[config.mk]
export PLATFORM = ihp-sg13g2
export DESIGN_NAME = i2s_master_clkgen
export DESIGN_NICKNAME = d
export VERILOG_FILES = /design/src/rtl/i2s_master_clkgen.sv
export SDC_FILE = /design/constraint.sdc
export NUM_CORES = 1
export LEC_CHECK = 0
export BUFFER_PORTS_ARGS = -buffer_cell sg13g2_buf_2
export CAP_MARGIN = 20
export CORE_ASPECT_RATIO = 1.2
export CORE_MARGIN = 24
export CORE_UTILIZATION = 45
export CTS_BUF_LIST = sg13g2_buf_16
export CTS_CLUSTER_DIAMETER = 100
export DETAILED_ROUTE_END_ITERATION = 6
export HOLD_SLACK_MARGIN = 0.05
export PLACE_DENSITY_LB_ADDON = 0.12
export SETUP_SLACK_MARGIN = 0.2
export SYNTH_ARGS = -nofsm -noshare
export SYNTH_HDL_FRONTEND = slang
export SYNTH_SLANG_ARGS = --single-unit
[constraint.sdc]
create_clock -name clk_in -period 5 [get_ports clk_in]
set_input_delay 0.25 -clock clk_in [delete_from_list [all_inputs] [get_ports clk_in]]
set_output_delay 0.25 -clock clk_in [all_outputs]
set_load 0.01 [all_outputs]
[src/rtl/i2s_master_clkgen.sv]
// rtl/i2s_master_clkgen.sv - I2S bit/word clock generator with a 1-deep sample pair buffer.
// Optional I2S_HOLD_LAST_EN: repeat the last pair on underrun instead of muting.
module i2s_master_clkgen #(
  parameter int PDATA_WIDTH = 32,
  parameter int SCLK_DIV    = 4
) (
  input  logic                   clk_in,
  input  logic                   rst_in,
  output logic                   sclk_out,
  output logic                   lrck_out,
  output logic [PDATA_WIDTH-1:0] pldata_out,
  output logic [PDATA_WIDTH-1:0] prdata_out,
  input  logic                   s_valid_in,
  output logic                   s_ready_out,
  input  logic [PDATA_WIDTH-1:0] s_ldata_in,
  input  logic [PDATA_WIDTH-1:0] s_rdata_in,
  output logic                   underrun_out
);

  localparam int DCW = (SCLK_DIV > 1) ? $clog2(SCLK_DIV) : 1;
  localparam int BCW = $clog2(2 * PDATA_WIDTH);

  logic [DCW-1:0]         div_cnt;
  logic [BCW-1:0]         bit_cnt;
  logic [BCW-1:0]         bit_nxt;
  logic                   pend_full;
  logic [PDATA_WIDTH-1:0] pend_l;
  logic [PDATA_WIDTH-1:0] pend_r;
  logic [PDATA_WIDTH-1:0] prdata_nxt;

  logic div_wrap;
  logic sclk_fall;
  logic lrck_nxt;
  logic exch;
  logic frame_wrap;
  logic accept;

  assign div_wrap   = (div_cnt == DCW'(SCLK_DIV - 1));
  assign sclk_fall  = div_wrap && sclk_out;
  assign bit_nxt    = (bit_cnt == BCW'(2 * PDATA_WIDTH - 1)) ? '0 : bit_cnt + 1'b1;
  assign lrck_nxt   = (bit_nxt >= BCW'(PDATA_WIDTH));
  // Exchange and wrap coincide with the LRCK edges, which only move on an SCLK fall.
  assign exch       = sclk_fall && !lrck_out && lrck_nxt;
  assign frame_wrap = sclk_fall && lrck_out && !lrck_nxt;
  assign accept     = s_valid_in && !pend_full;

  assign s_ready_out = !pend_full;

  always_ff @(posedge clk_in or posedge rst_in) begin
    if (rst_in) begin
      div_cnt      <= '0;
      sclk_out     <= 1'b0;
      bit_cnt      <= '0;
      lrck_out     <= 1'b0;
      pend_full    <= 1'b0;
      pend_l       <= '0;
      pend_r       <= '0;
      prdata_nxt   <= '0;
      pldata_out   <= '0;
      prdata_out   <= '0;
      underrun_out <= 1'b0;
    end else begin
      underrun_out <= 1'b0;

      if (div_wrap) begin
        div_cnt  <= '0;
        sclk_out <= !sclk_out;
      end else begin
        div_cnt <= div_cnt + 1'b1;
      end

      if (sclk_fall) begin
        bit_cnt  <= bit_nxt;
        lrck_out <= lrck_nxt;
      end

      // Left is loaded one fall after LRCK falls, so updating it at the rise is safe.
      if (exch) begin
        if (pend_full) begin
          pldata_out <= pend_l;
          prdata_nxt <= pend_r;
          pend_full  <= 1'b0;
        end else begin
          underrun_out <= 1'b1;
`ifdef I2S_HOLD_LAST_EN
          pldata_out <= pldata_out;
          prdata_nxt <= prdata_nxt;
`else
          pldata_out <= '0;
          prdata_nxt <= '0;
`endif
        end
      end

      // Right is staged until the wrap so it stays stable through its own load.
      if (frame_wrap) begin
        prdata_out <= prdata_nxt;
      end

      // s_ready_out is low whenever exch consumes, so these never collide.
      if (accept) begin
        pend_l    <= s_ldata_in;
        pend_r    <= s_rdata_in;
        pend_full <= 1'b1;
      end
    end
  end

endmodule

==> parameters.txt, run 1 <==
Parameter                              Value

STA
  Final count of pins violating max slew    0
  Min Hold Slack    roughly 0.15 ns
  Slew of the pin with the lowest slew margin    about 0.37 ns
  Final period demand of the worst path    roughly 1.8 ns
  Number of endpoints failing setup at the final stage    0
  Skew final    between 0.004 and 0.005 ns
  Count of endpoints failing hold in the final timing report    0
  Max-fanout violation count    1
  Setup slack of the critical path after layout    3.21 ns
  Final worst path period share    a little over a third
  Max Freq    0.558 GHz
  Setup repair after global routing missed its margin    false
  Slew headroom    approximately 85%
  Setup Total Neg Slack    0 ns

GRT
  Gr ovfl total    0
  Vias in the first global route    roughly 4600
  Wire length of the first global-routing pass    33600 um
  Antenna violations before repair    0
  Global-route usage over all layers    6.40%
  Maximum number of pins on one net before global-route repair    17

Worst setup path
  Cell family with most CP delay    buffers and inverters
  Slowest cell on the critical path    sg13g2_nand3_1
  Start-to-end type of the worst setup path    reg -> reg
  Most common cell on crit path    sg13g2_buf_1
  Combined buffer and inverter count along the critical path    3
  Critical Path Sink Type    flip-flop
  Series of cell instances along the critical path    and4_1 -> nand3_1 -> buf_1 -> buf_1 -> buf_1 -> mux2_1
  CP required    between 5 and 6 ns
  Delay of the slowest cell on the worst path    about 0.36 ns
  Arrival time reported for the critical path endpoint    1.96 ns
  Top fanout value on the critical path    8
  Kind of start point of the critical path    flip-flop

Logic synthesis
  Number of warnings printed during yosys synthesis    1
  Post-synth top flop    sg13g2_dfrbpq_1
  Synth unique cells    22
  #FFs+latches synth    171
  Average footprint of a synthesized cell    28.2 um^2
  Gate count after technology mapping    between 400 and 500
  Netlist area before placement    12700 um^2
  Post-Synthesis Net Count    about 520
  Sequential element share of the synthesized area    66.1%

Status
  Run status    complete, but fails checks
  Violated checks    fanout limit

CTS
  Number of buffers inserted during clock tree synthesis    49
  Root buffer selected by CTS    sg13g2_buf_16
  Number of buffers inserted by post-CTS setup repair    0
  Latest clock arrival within the worst-skew pair    between 0.2 and 0.3 ns
  CTS tree    done
  Post-cts sizing count    0
  Post-CTS Hold Fix Bufs    0
  Number of buffers between clock root and the deepest sink    3
  Count of clock tree sinks    approximately 170
  Clock transition at path regs    around 0.020 ns
  Total number of H-tree levels    5

Detailed routing
  Overall via count from detail_route    slightly below 4000
  Total routed wire length on the Metal2 layer    ~12000 um
  Number of search-and-repair iterations in the first detailed-routing pass    3
  Routed length on Metal4    between 10 and 15 um
  Detail Route Antenna Nets    0
  # DRC    0
  Total Metal3 wirelength after detailed routing    9790 um
  Routed wirelength normalized by instance count    32.1 um
  Detailed-route wire length    around 22000 um
  Vias per cell    about 5.8
  Initial DRC count    83

Floorplan
  Std-Cell Rows    47
  Floorplan die area    between 40000 and 50000 um^2
  Total core area    about 27000 um^2
  X dimension of the die    between 200 and 250 um
  Num tapcells    0
  Initial Utilization    a little under half
  I/O pin total    ~140
  Vertical extent of the die    around 230 um

Placed design
  Quantity of I/O buffers inserted on ports    between 100 and 150
  Minimum setup slack after placement    between 3 and 4 ns
  HPWL Detailed    about 17000 um
  Global placement routability congestion    around 0.53

Final layout
  Area grow syn2layout    26.9%
  Number of nets in the finished design    between 700 and 800
  Antenna diodes    0
  Proportion of layout cells with a drive suffix above 1    28.2%

Power and ir drop
  Leakage power of the design    approximately 0.84 uW
  VDD IR max    4.31 mV
  Power density of the placed cells    ~250 nW/um^2

Hold path
  Type of the tightest min-delay check    in -> reg

Run
  Number of maximum-capacitance constraint violations    0
==> cells in the mapped netlist (2+ instances only) <==
cell | number | area share, %
sg13g2_buf_4 | 3 | 0.34
sg13g2_dfrbpq_1 | 171 | 66
sg13g2_buf_2 | 9 | 0.64
sg13g2_xnor2_1 | 6 | 0.69
sg13g2_inv_1 | 4 | 0.17
sg13g2_buf_16 | 6 | 2.1
sg13g2_buf_1 | 7 | 0.40
sg13g2_buf_8 | 3 | 0.56
sg13g2_mux2_2 | 5 | 0.79
sg13g2_xor2_1 | 2 | 0.23
sg13g2_nand2_1 | 3 | 0.17
sg13g2_mux2_1 | 155 | 22
sg13g2_and2_1 | 64 | 4.6
sg13g2_nand3_1 | 3 | 0.21
==> placed cells by master, fill, tap and decap left out <==
cell type	instances
sg13g2_and3_2	1
sg13g2_and4_1	1
sg13g2_mux2_1	155
sg13g2_nand3_1	3
sg13g2_nor2_1	1
sg13g2_buf_2	134
sg13g2_xor2_1	2
sg13g2_nor2b_1	1
sg13g2_inv_1	15
sg13g2_nand2_1	3
sg13g2_dfrbpq_1	171
sg13g2_and2_1	64
sg13g2_nand4_1	1
sg13g2_nor3_1	1
sg13g2_buf_1	59
sg13g2_mux2_2	5
sg13g2_buf_16	49
sg13g2_xnor2_1	6
sg13g2_and4_2	1
sg13g2_a21oi_1	1
==> path summary, 6_finish.rpt <==
path	start	to	slack, ns	depth (start not counted)
setup / recovery	div_cnt[0]	prdata_out[1]	3.21	6
hold / removal	s_rdata_in[25]	pend_r[25]	0.15	2
setup reg to reg	div_cnt[0]	prdata_out[1]	3.21	6
hold reg to reg	bit_cnt[4]	bit_cnt[4]	0.28	1
max in group asynchronous	rst_in	prdata_out[25]	3.38	8
min in group asynchronous	rst_in	pend_r[0]	0.26	2
==> worst reg2reg max path: cells and delay by family (launching register included) <==
kind / cells / stage delay, ns
multiplexers: 1 / 0.16
buffers and inverters: 3 / 0.66
flip-flops: 1 / 0.23
AND/OR/NAND/NOR: 2 / 0.63
==> sequential cells by signal, indices dropped and copies added (netlist names) <==
signal        flops
pend_full         1
div_cnt           2
pend_l           32
prdata_nxt       32
prdata_out       32
bit_cnt           5
underrun_out      1
pldata_out       32
sclk_out          1
lrck_out          1
pend_r           32
==> report_power, final <==
part	internal (uW)	total (uW)	switching, uW
sequential	1920	1930	17.9
clock	1420	1940	513
combinational	59.3	97.5	38.0
total	3400	3970	569
==> metrics by stage <==
stage          utilization (%)  cells  total power, uW  cell area, um^2
6_report                  59.1    674             3970            16100
5_1_grt                   59.1    674             4070            16100
4_1_cts                   59.1    674             3990            16100
3_5_place_dp              50.7    614             2040            13800
3_3_place_gp              50.7    614             2040            13800
2_1_floorplan                -    449             2020            12700
==> layout make-up <==
type,instances,area [um^2]
clock buffers,49,2220
multi-input cells,246,3750
flip-flops and latches,171,8380
inverters,4,21.8
repair buffers,193,1640
clock inverters,11,59.9
fillers,1291,11100
==> cells by family after synthesis <==
kind of cell	after synthesis	share of synthesized area [%]
flip-flops	171	66.1
AND/OR/NAND/NOR	77	5.60
multiplexers	160	23.0
buffers and inverters	32	4.27
XOR/XNOR	8	0.917
AO/OA/AOI/OAI	1	0.0716
==> metal layers <==
| layer | vias to the layer above | GRT usage, % | share of wire (%) |
|---|---|---|---|
| Metal5 | - | 0 | 0 |
| Metal4 | 0 | 0 | 0.051 |
| Metal3 | 4 | 10.4 | 45 |
| Metal2 | 1785 | 15.7 | 55 |
| Metal1 | 2130 | - | - |
Power figures use the tool's default switching activity.
==> run 2: changes to the inputs <==
==> constraint.sdc (replaced) <==
create_clock -name clk_in -period 1.8 [get_ports clk_in]
set_input_delay 0.09 -clock clk_in [delete_from_list [all_inputs] [get_ports clk_in]]
set_output_delay 0.09 -clock clk_in [all_outputs]
set_load 0.01 [all_outputs]
==> run 2 against run 1 <==
Compared with the run above:
- the run still ends with fanout limit unresolved
- sequential share of layout area decreased by 3.5 points
- combinational power rose to 3.7 times the previous value
- cell count increased by 11%
- register-to-register slack worse by 2.8 ns
- sequential cell count did not move
- setup slack lost 2.8 ns
- clock power rose to 2.8 times the previous value
- critical path depth shrank 1
- non-clock buffer count rose by 74
- global-route usage about the same
- worst hold slack improved by 0.062 ns
- wire length rose by 1.1%
- largest cell class unchanged
==> parameters.txt, run 2 (synthesis results as in run 1) <==
Parameter                              Value

Final layout
  Final std cell area, no fill    17200 um^2 (+7.1%)
  Number of nets in the finished design    806 (+10%)
  Combined area of the multi-input logic cells    3750 um^2 (unchanged)
  Commonest non-fill, non-tap cell in the layout    sg13g2_dfrbpq_1
  Area grow syn2layout    35.9%
  Final core occ    63.3% (+4.2 points)
  Antenna diodes    0 (unchanged)
  Proportion of layout cells with a drive suffix above 1    26.1% (-2.1 points)
  Commonest cells after routing, fill and taps aside    171 x sg13g2_dfrbpq_1, 155 x sg13g2_mux2_1, 137 x sg13g2_buf_2
  Filler cell count in the final layout    1185 (-8.2%)
  Flip-flop and latch area    8380 um^2 (unchanged)

Hold path
  Type of the tightest min-delay check    in -> async

Status
  Violated checks    fanout limit
  Run status    complete, but fails checks

Placed design
  Total cell area at the placement stage    13900 um^2 (+0.61%)
  Global placement routability congestion    0.547 (+3.0%)
  Quantity of I/O buffers inserted on ports    134 (unchanged)
  HPWL Detailed    16400 um (-1.1%)
  Minimum setup slack after placement    0.377 ns (-2.69 ns)

GRT
  Wire length of the first global-routing pass    33800 um (+0.52%)
  Antenna violations before repair    0 (unchanged)
  Vias in the first global route    4833 (+5.5%)
  Maximum number of pins on one net before global-route repair    17 (unchanged)
  Global-route usage over all layers    6.44% (+0.040 points)
  Gr ovfl total    0 (unchanged)

Worst setup path
  Series of cell instances along the critical path    and4_1 -> and3_2 -> buf_4 -> buf_1 -> mux2_1
  Combined buffer and inverter count along the critical path    2 (-1)
  Worst R2R Path Depth    5 (-1)
  Flop2flop setup slack    0.38 ns (-2.83 ns)
  CP required    1.96 ns (-3.21 ns)
  Kind of start point of the critical path    flip-flop
  Worst R2R End    pldata_out[23]
  Top fanout value on the critical path    8 (unchanged)
  Slowest cell on the critical path    sg13g2_and4_1
  Launch instance of the worst register-to-register path    div_cnt[0]
  Cell family with most CP delay    simple AND/OR/NAND/NOR gates
  Start-to-end type of the worst setup path    reg -> reg
  Arrival time reported for the critical path endpoint    1.59 ns (-0.37 ns)
  Critical Path Sink Type    flip-flop
  Delay of the slowest cell on the worst path    0.26 ns (-0.10 ns)

Floorplan
  Vertical extent of the die    232 um (unchanged)
  Num tapcells    0 (unchanged)
  Floorplan die area    46600 um^2 (unchanged)
  I/O pin total    135 (unchanged)
  Total core area    27200 um^2 (unchanged)
  Initial Utilization    46.6% (unchanged)
  Std-Cell Rows    47 (unchanged)
  X dimension of the die    201 um (unchanged)

CTS
  Clock transition at path regs    0.02 ns (about the same)
  Latest clock arrival within the worst-skew pair    0.29 ns (about the same)
  CTS tree    done
  Number of buffers inserted during clock tree synthesis    49 (unchanged)
  Root buffer selected by CTS    sg13g2_buf_16
  Number of buffers between clock root and the deepest sink    3 (unchanged)
  Post-CTS Hold Fix Bufs    65 (+65)
  Post-cts sizing count    0 (unchanged)
  Number of buffers inserted by post-CTS setup repair    0 (unchanged)
  Total number of H-tree levels    5 (unchanged)
  Count of clock tree sinks    171 (unchanged)

Power and ir drop
  Power density of the placed cells    646 nW/um^2 (+160%)
  Leakage power of the design    0.804 uW (-4.7%)
  VDD IR max    5.48 mV (+27%)

STA
  Final period demand of the worst path    1.42 ns (-0.369 ns)
  Max Freq    0.703 GHz (+26%)
  Setup Total Neg Slack    0 ns (unchanged)
  Setup slack of the critical path after layout    0.377 ns (-2.83 ns)
  Final count of pins violating max slew    0 (unchanged)
  Count of endpoints failing hold in the final timing report    0 (unchanged)
  Final worst path period share    79.1% (+43 points)
  Setup repair after global routing missed its margin    false
  Slew headroom    88.5% (+3.2 points)
  Max-fanout violation count    1 (unchanged)
  Skew final    0.00594 ns (+0.00153 ns)
  Number of endpoints failing setup at the final stage    0 (unchanged)
  Slew of the pin with the lowest slew margin    0.290 ns (-0.0805 ns)

Run
  Number of maximum-capacitance constraint violations    0 (unchanged)

Detailed routing
  Routed wirelength normalized by instance count    29.2 um (-8.9%)
  Vias per cell    5.45 (-6.3%)
  # DRC    0 (unchanged)
  Initial DRC count    129 (+55%)
  Overall via count from detail_route    4074 (+4.0%)
  Number of search-and-repair iterations in the first detailed-routing pass    3 (unchanged)
  Detail Route Antenna Nets    0 (unchanged)
  Detailed-route wire length    21900 um (+1.1%)
-- run 2: cell types whose count changed in the layout (fill, tap and decap cells not counted), sizes merged --
cell	delta
buf	+9
dlygate4sd3	+65
-- run 2: how the worst max path moves through the flow --
| stage | cells past startpoint | to | from | slack [ns] |
|---|---|---|---|---|
| after detailed placement | 5 | pldata_out[12] | div_cnt[0] | 0.38 |
| after global routing | 5 | pldata_out[9] | div_cnt[0] | 0.29 |
| after global placement | 5 | pldata_out[12] | div_cnt[0] | 0.43 |
| final | 5 | pldata_out[23] | div_cnt[0] | 0.38 |
| after CTS | 5 | pldata_out[23] | div_cnt[0] | 0.36 |
| after floorplan | 7 | pldata_out[0] | sclk_out | 0.67 |
-- run 2: area by class of cell --
cell class,count,area share [%]
multi-input combinational,246,21.8
timing repair buffer,267,16.2
inverter,4,0.158
clock buffer,49,12.9
sequential,171,48.7
clock inverter,11,0.348
-- run 2: metrics by stage --
step | hold WS (ns) | std cells | power [uW]
5_1_grt | 0.222 | 748 | 11400
3_5_place_dp | 0.276 | 623 | 5680
2_1_floorplan | 0.197 | 449 | 5570
4_1_cts | 0.204 | 748 | 11200
3_3_place_gp | 0.275 | 623 | 5670
6_report | 0.216 | 748 | 11100
-- run 2: layer usage --
metal   track usage, %  share of wire [%]  vias up  wire length (um)
Metal5               0                  0        -                 0
Metal3            10.7                 46        4             10100
Metal1               -                  -     2279                 -
Metal2            15.4                 54     1791             11800
Metal4               0              0.027        0                 6
-- run 2: where the power goes --
group / total, uW / switching (uW) / internal (uW)
Clock: 5390 / 1430 / 3960
Combinational: 356 / 115 / 241
Sequential: 5370 / 51.0 / 5320
-- run 2: tightest hold or removal path, cell delays in order --
cell and delay, ns:
sg13g2_buf_2 0.07, sg13g2_inv_4 0.06, sg13g2_buf_1 0.15
==> run 3: changes to the inputs <==
--- a/config.mk
+++ b/config.mk
@@ -5,6 +5,7 @@
 export SDC_FILE = /design/constraint.sdc
 export NUM_CORES = 1
 export LEC_CHECK = 0
+export ABC_AREA = 1
 export BUFFER_PORTS_ARGS = -buffer_cell sg13g2_buf_2
 export CAP_MARGIN = 20
 export CORE_ASPECT_RATIO = 1.2
==> constraint.sdc (replaced) <==
create_clock -name clk_in -period 1.23 [get_ports clk_in]
set_input_delay 0.0615 -clock clk_in [delete_from_list [all_inputs] [get_ports clk_in]]
set_output_delay 0.0615 -clock clk_in [all_outputs]
set_load 0.01 [all_outputs]
==> run 3 against run 2 <==
Compared with the run above:
- the flow still finishes with violations (fanout limit)
- combinational power shrank 16%
- cell count grew 48%
- wire length rose by 33%
- via count rose by 50%
- area after synthesis grew 8.3%
- critical path type unchanged
- setup slack got worse by 0.28 ns
- core utilization up 6.2 points
- first-iteration DRC count increased by 81%
- power grew 41%
- largest cell class unchanged
==> parameters.txt, run 3 <==
Parameter                              Value

CTS
  Total number of H-tree levels    5 (unchanged)
  Latest clock arrival within the worst-skew pair    0.29 ns (about the same)
  Root buffer selected by CTS    sg13g2_buf_16
  Count of clock tree sinks    171 (unchanged)
  Number of buffers between clock root and the deepest sink    3 (unchanged)
  Clock transition at path regs    0.02 ns (about the same)
  CTS tree    done
  Number of buffers inserted during clock tree synthesis    49 (unchanged)

Placed design
  Placed cell count    947 (+52%)
  Minimum setup slack after placement    -0.111 ns (-0.488 ns)
  Total cell area at the placement stage    15400 um^2 (+11%)
  Global placement routability congestion    0.544 (-0.55%)
  Quantity of I/O buffers inserted on ports    134 (unchanged)
  HPWL Detailed    20600 um (+26%)

Worst setup path
  Critical Path Sink Type    flip-flop
  Top fanout value on the critical path    2 (-6)
  Kind of start point of the critical path    flip-flop
  Flop2flop setup slack    0.09 ns (-0.28 ns)
  Worst R2R Path Depth    12 (+7)
  Launch instance of the worst register-to-register path    div_cnt[1]
  Start-to-end type of the worst setup path    reg -> reg
  CP required    1.40 ns (-0.56 ns)
  Worst R2R End    sclk_out
  Arrival time reported for the critical path endpoint    1.30 ns (-0.29 ns)

Logic synthesis
  Post-synth top flop    sg13g2_dfrbpq_1
  Average footprint of a synthesized cell    18.4 um^2 (-35%)
  Post-synth top area share    61.1% (-5.1 points)
  Number of warnings printed during yosys synthesis    1 (unchanged)
  Largest cells by area after synthesis    sg13g2_dfrbpq_1 61%, sg13g2_nand2_1 14%, sg13g2_mux2_1 8.5%
  Most frequent cells after synthesis    263 x sg13g2_nand2_1, 171 x sg13g2_dfrbpq_1, 96 x sg13g2_nand4_1
  Cell taking the most area after synthesis    sg13g2_dfrbpq_1
  Count leader, synth    sg13g2_nand2_1
  Synth unique cells    18 (-18%)
  Post-Synthesis Net Count    813 (+58%)
  Sequential element share of the synthesized area    61.1% (-5.1 points)
  Netlist area before placement    13700 um^2 (+8.3%)
  Gate count after technology mapping    746 (+66%)
  #FFs+latches synth    171 (unchanged)

Final layout
  Antenna diodes    0 (unchanged)
  Final std cell area, no fill    20500 um^2 (+19%)
  Post-layout instance count excluding filler cells    1110 (+48%)
  Area grow syn2layout    49.5%
  Proportion of layout cells with a drive suffix above 1    38.1% (+12 points)
  Commonest cells after routing, fill and taps aside    174 x sg13g2_buf_2, 165 x sg13g2_dfrbpq_1, 139 x sg13g2_nand2_2
  Number of nets in the finished design    1168 (+45%)
  Commonest non-fill, non-tap cell in the layout    sg13g2_buf_2
  Filler cell count in the final layout    1280 (+8.0%)

GRT
  Antenna violations before repair    0 (unchanged)
  Wire length of the first global-routing pass    44000 um (+30%)
  Gr ovfl total    0 (unchanged)
  Global-route usage over all layers    7.69% (+1.2 points)
  Maximum number of pins on one net before global-route repair    17 (unchanged)
  Vias in the first global route    6443 (+33%)

Floorplan
  Total core area    29500 um^2 (+8.5%)
  Vertical extent of the die    239 um (+3.2%)
  X dimension of the die    207 um (+3.1%)
  Std-Cell Rows    49 (+4.3%)
  Floorplan die area    49600 um^2 (+6.4%)
  I/O pin total    135 (unchanged)
  Num tapcells    0 (unchanged)
  Initial Utilization    46.5% (-0.090 points)

STA
  Setup slack of the critical path after layout    0.0944 ns (-0.282 ns)
  Setup repair after global routing missed its margin    true
  Max Freq    0.881 GHz (+25%)
  Final count of pins violating max slew    0 (unchanged)
  Final period demand of the worst path    1.14 ns (-0.288 ns)
  Number of endpoints failing setup at the final stage    0 (unchanged)
  Slew of the pin with the lowest slew margin    0.237 ns (-0.0525 ns)
  Max-fanout violation count    1 (unchanged)
  Skew final    0.00868 ns (+0.00274 ns)
  Final worst path period share    92.3% (+13 points)
  Setup Total Neg Slack    0 ns (unchanged)
  Slew headroom    90.5% (+2.1 points)
  Count of endpoints failing hold in the final timing report    0 (unchanged)

Status
  Violated checks    fanout limit
  Run status    complete, but fails checks

Detailed routing
  Vias per cell    5.51 (+1.1%)
  Number of search-and-repair iterations in the first detailed-routing pass    4 (+1)
  Initial DRC count    233 (+81%)
  Detail Route Antenna Nets    0 (unchanged)
  Overall via count from detail_route    6115 (+50%)
  Routed length on Metal4    366 um (+6000%)
  Detailed-route wire length    29100 um (+33%)
  Top sig layer    Metal4
  Total routed wire length on the Metal2 layer    16500 um (+40%)
  # DRC    0 (unchanged)
  Total Metal3 wirelength after detailed routing    12300 um (+22%)
  Routed wirelength normalized by instance count    26.2 um (-10%)

Power and ir drop
  Comb power frac    1.9% (-1.3 points)
  Part of the power in registers    47.8% (-0.5 points)
  Internal power consumption    13500 uW (+42%)
  VDD IR max    27.5 mV (+400%)
  Portion of total power attributed to the clock network    50.3% (+1.8 points)
  Power density of the placed cells    767 nW/um^2 (+19%)
  Net switching power    2240 uW (+40%)
  Leakage power of the design    0.771 uW (-4.1%)
  Switching share of power    14.2% (-0.15 points)

Run
  Number of maximum-capacitance constraint violations    0 (unchanged)

Hold path
  Type of the tightest min-delay check    in -> async
[run 3: changes by cell type after synthesis, sizes merged, moves of 3 or more]
cell / before / now
inv: 4 / 70
nand2: 3 / 265
xnor2: 6 / 3
buf: 28 / 61
nand4: 1 / 96
mux2: 160 / 64
and2: 64 / 0
[run 3: how the worst max path moves through the flow]
stage / from / endpoint / slack, ns / cells after the start
floorplan: rst_in / bit_cnt[0] / 0.21 / 1
global placement: bit_cnt[3] / prdata_out[23] / 0.03 / 7
detailed placement: div_cnt[0] / prdata_nxt[14] / -0.11 / 8
CTS: pend_full / prdata_nxt[7] / 0.18 / 6
global route: div_cnt[1] / pldata_out[28] / 0.02 / 9
finish: div_cnt[1] / sclk_out / 0.09 / 12
[run 3: cell type report]
cell class / count / area, um^2 / area share, %
sequential: 171 / 8390 / 40.9
multi-input combinational: 444 / 4840 / 23.6
timing repair buffer: 365 / 4600 / 22.5
clock buffer: 49 / 2220 / 10.8
inverter: 70 / 386 / 1.88
clock inverter: 11 / 59.9 / 0.292
[run 3: cell families after synthesis]
family          share of synthesized area (%)
xor+xnor                                0.529
mux                                      8.47
compound gates                          0.198
flops                                    61.1
simple gates                             22.5
buf+inv                                  7.28
[run 3: what timing repair did]
item                                    CTS  global route
resized for setup                        96           188
hold buffers                             64             0
pin swaps                                18            23
setup buffers                            29            10
endpoints found under the setup margin  157           165
hold endpoints to repair                 64             0
[run 3: power by group through the flow]
stage | sequential (uW) | clock [uW] | combinational (uW)
2_1_floorplan | 7580 | 0 | 51.5
3_3_place_gp | 7570 | 0 | 169
3_5_place_dp | 7570 | 0 | 173
4_1_cts | 7520 | 7980 | 300
5_1_grt | 7520 | 8230 | 323
6_report | 7520 | 7910 | 300
[run 3: layer usage]
| layer | GRT usage, % | vias to the layer above |
|---|---|---|
| Metal1 | - | 3290 |
| Metal2 | 19.1 | 2745 |
| Metal3 | 12.2 | 80 |
| Metal4 | 0.0785 | 0 |
| Metal5 | 0 | - |
[run 3: through the flow]
step           total power (uW)  util [%]  hold WS [ns]
2_1_floorplan              7630         -         0.193
3_3_place_gp               7740      52.1         0.253
3_5_place_dp               7750      52.2         0.254
4_1_cts                   15800      65.8         0.153
5_1_grt                   16100      69.5         0.172
6_report                  15700      69.5         0.171
[run 3: worst max-delay path: stages (launching register included)]
cell,delay (ns)
sg13g2_dfrbpq_2,0.18
sg13g2_nand2_2,0.06
sg13g2_buf_1,0.07
sg13g2_buf_1,0.07
sg13g2_buf_1,0.07
sg13g2_buf_1,0.06
sg13g2_buf_1,0.07
sg13g2_buf_1,0.07
sg13g2_buf_1,0.06
sg13g2_buf_1,0.06
sg13g2_buf_1,0.07
sg13g2_buf_2,0.07
sg13g2_xnor2_1,0.09
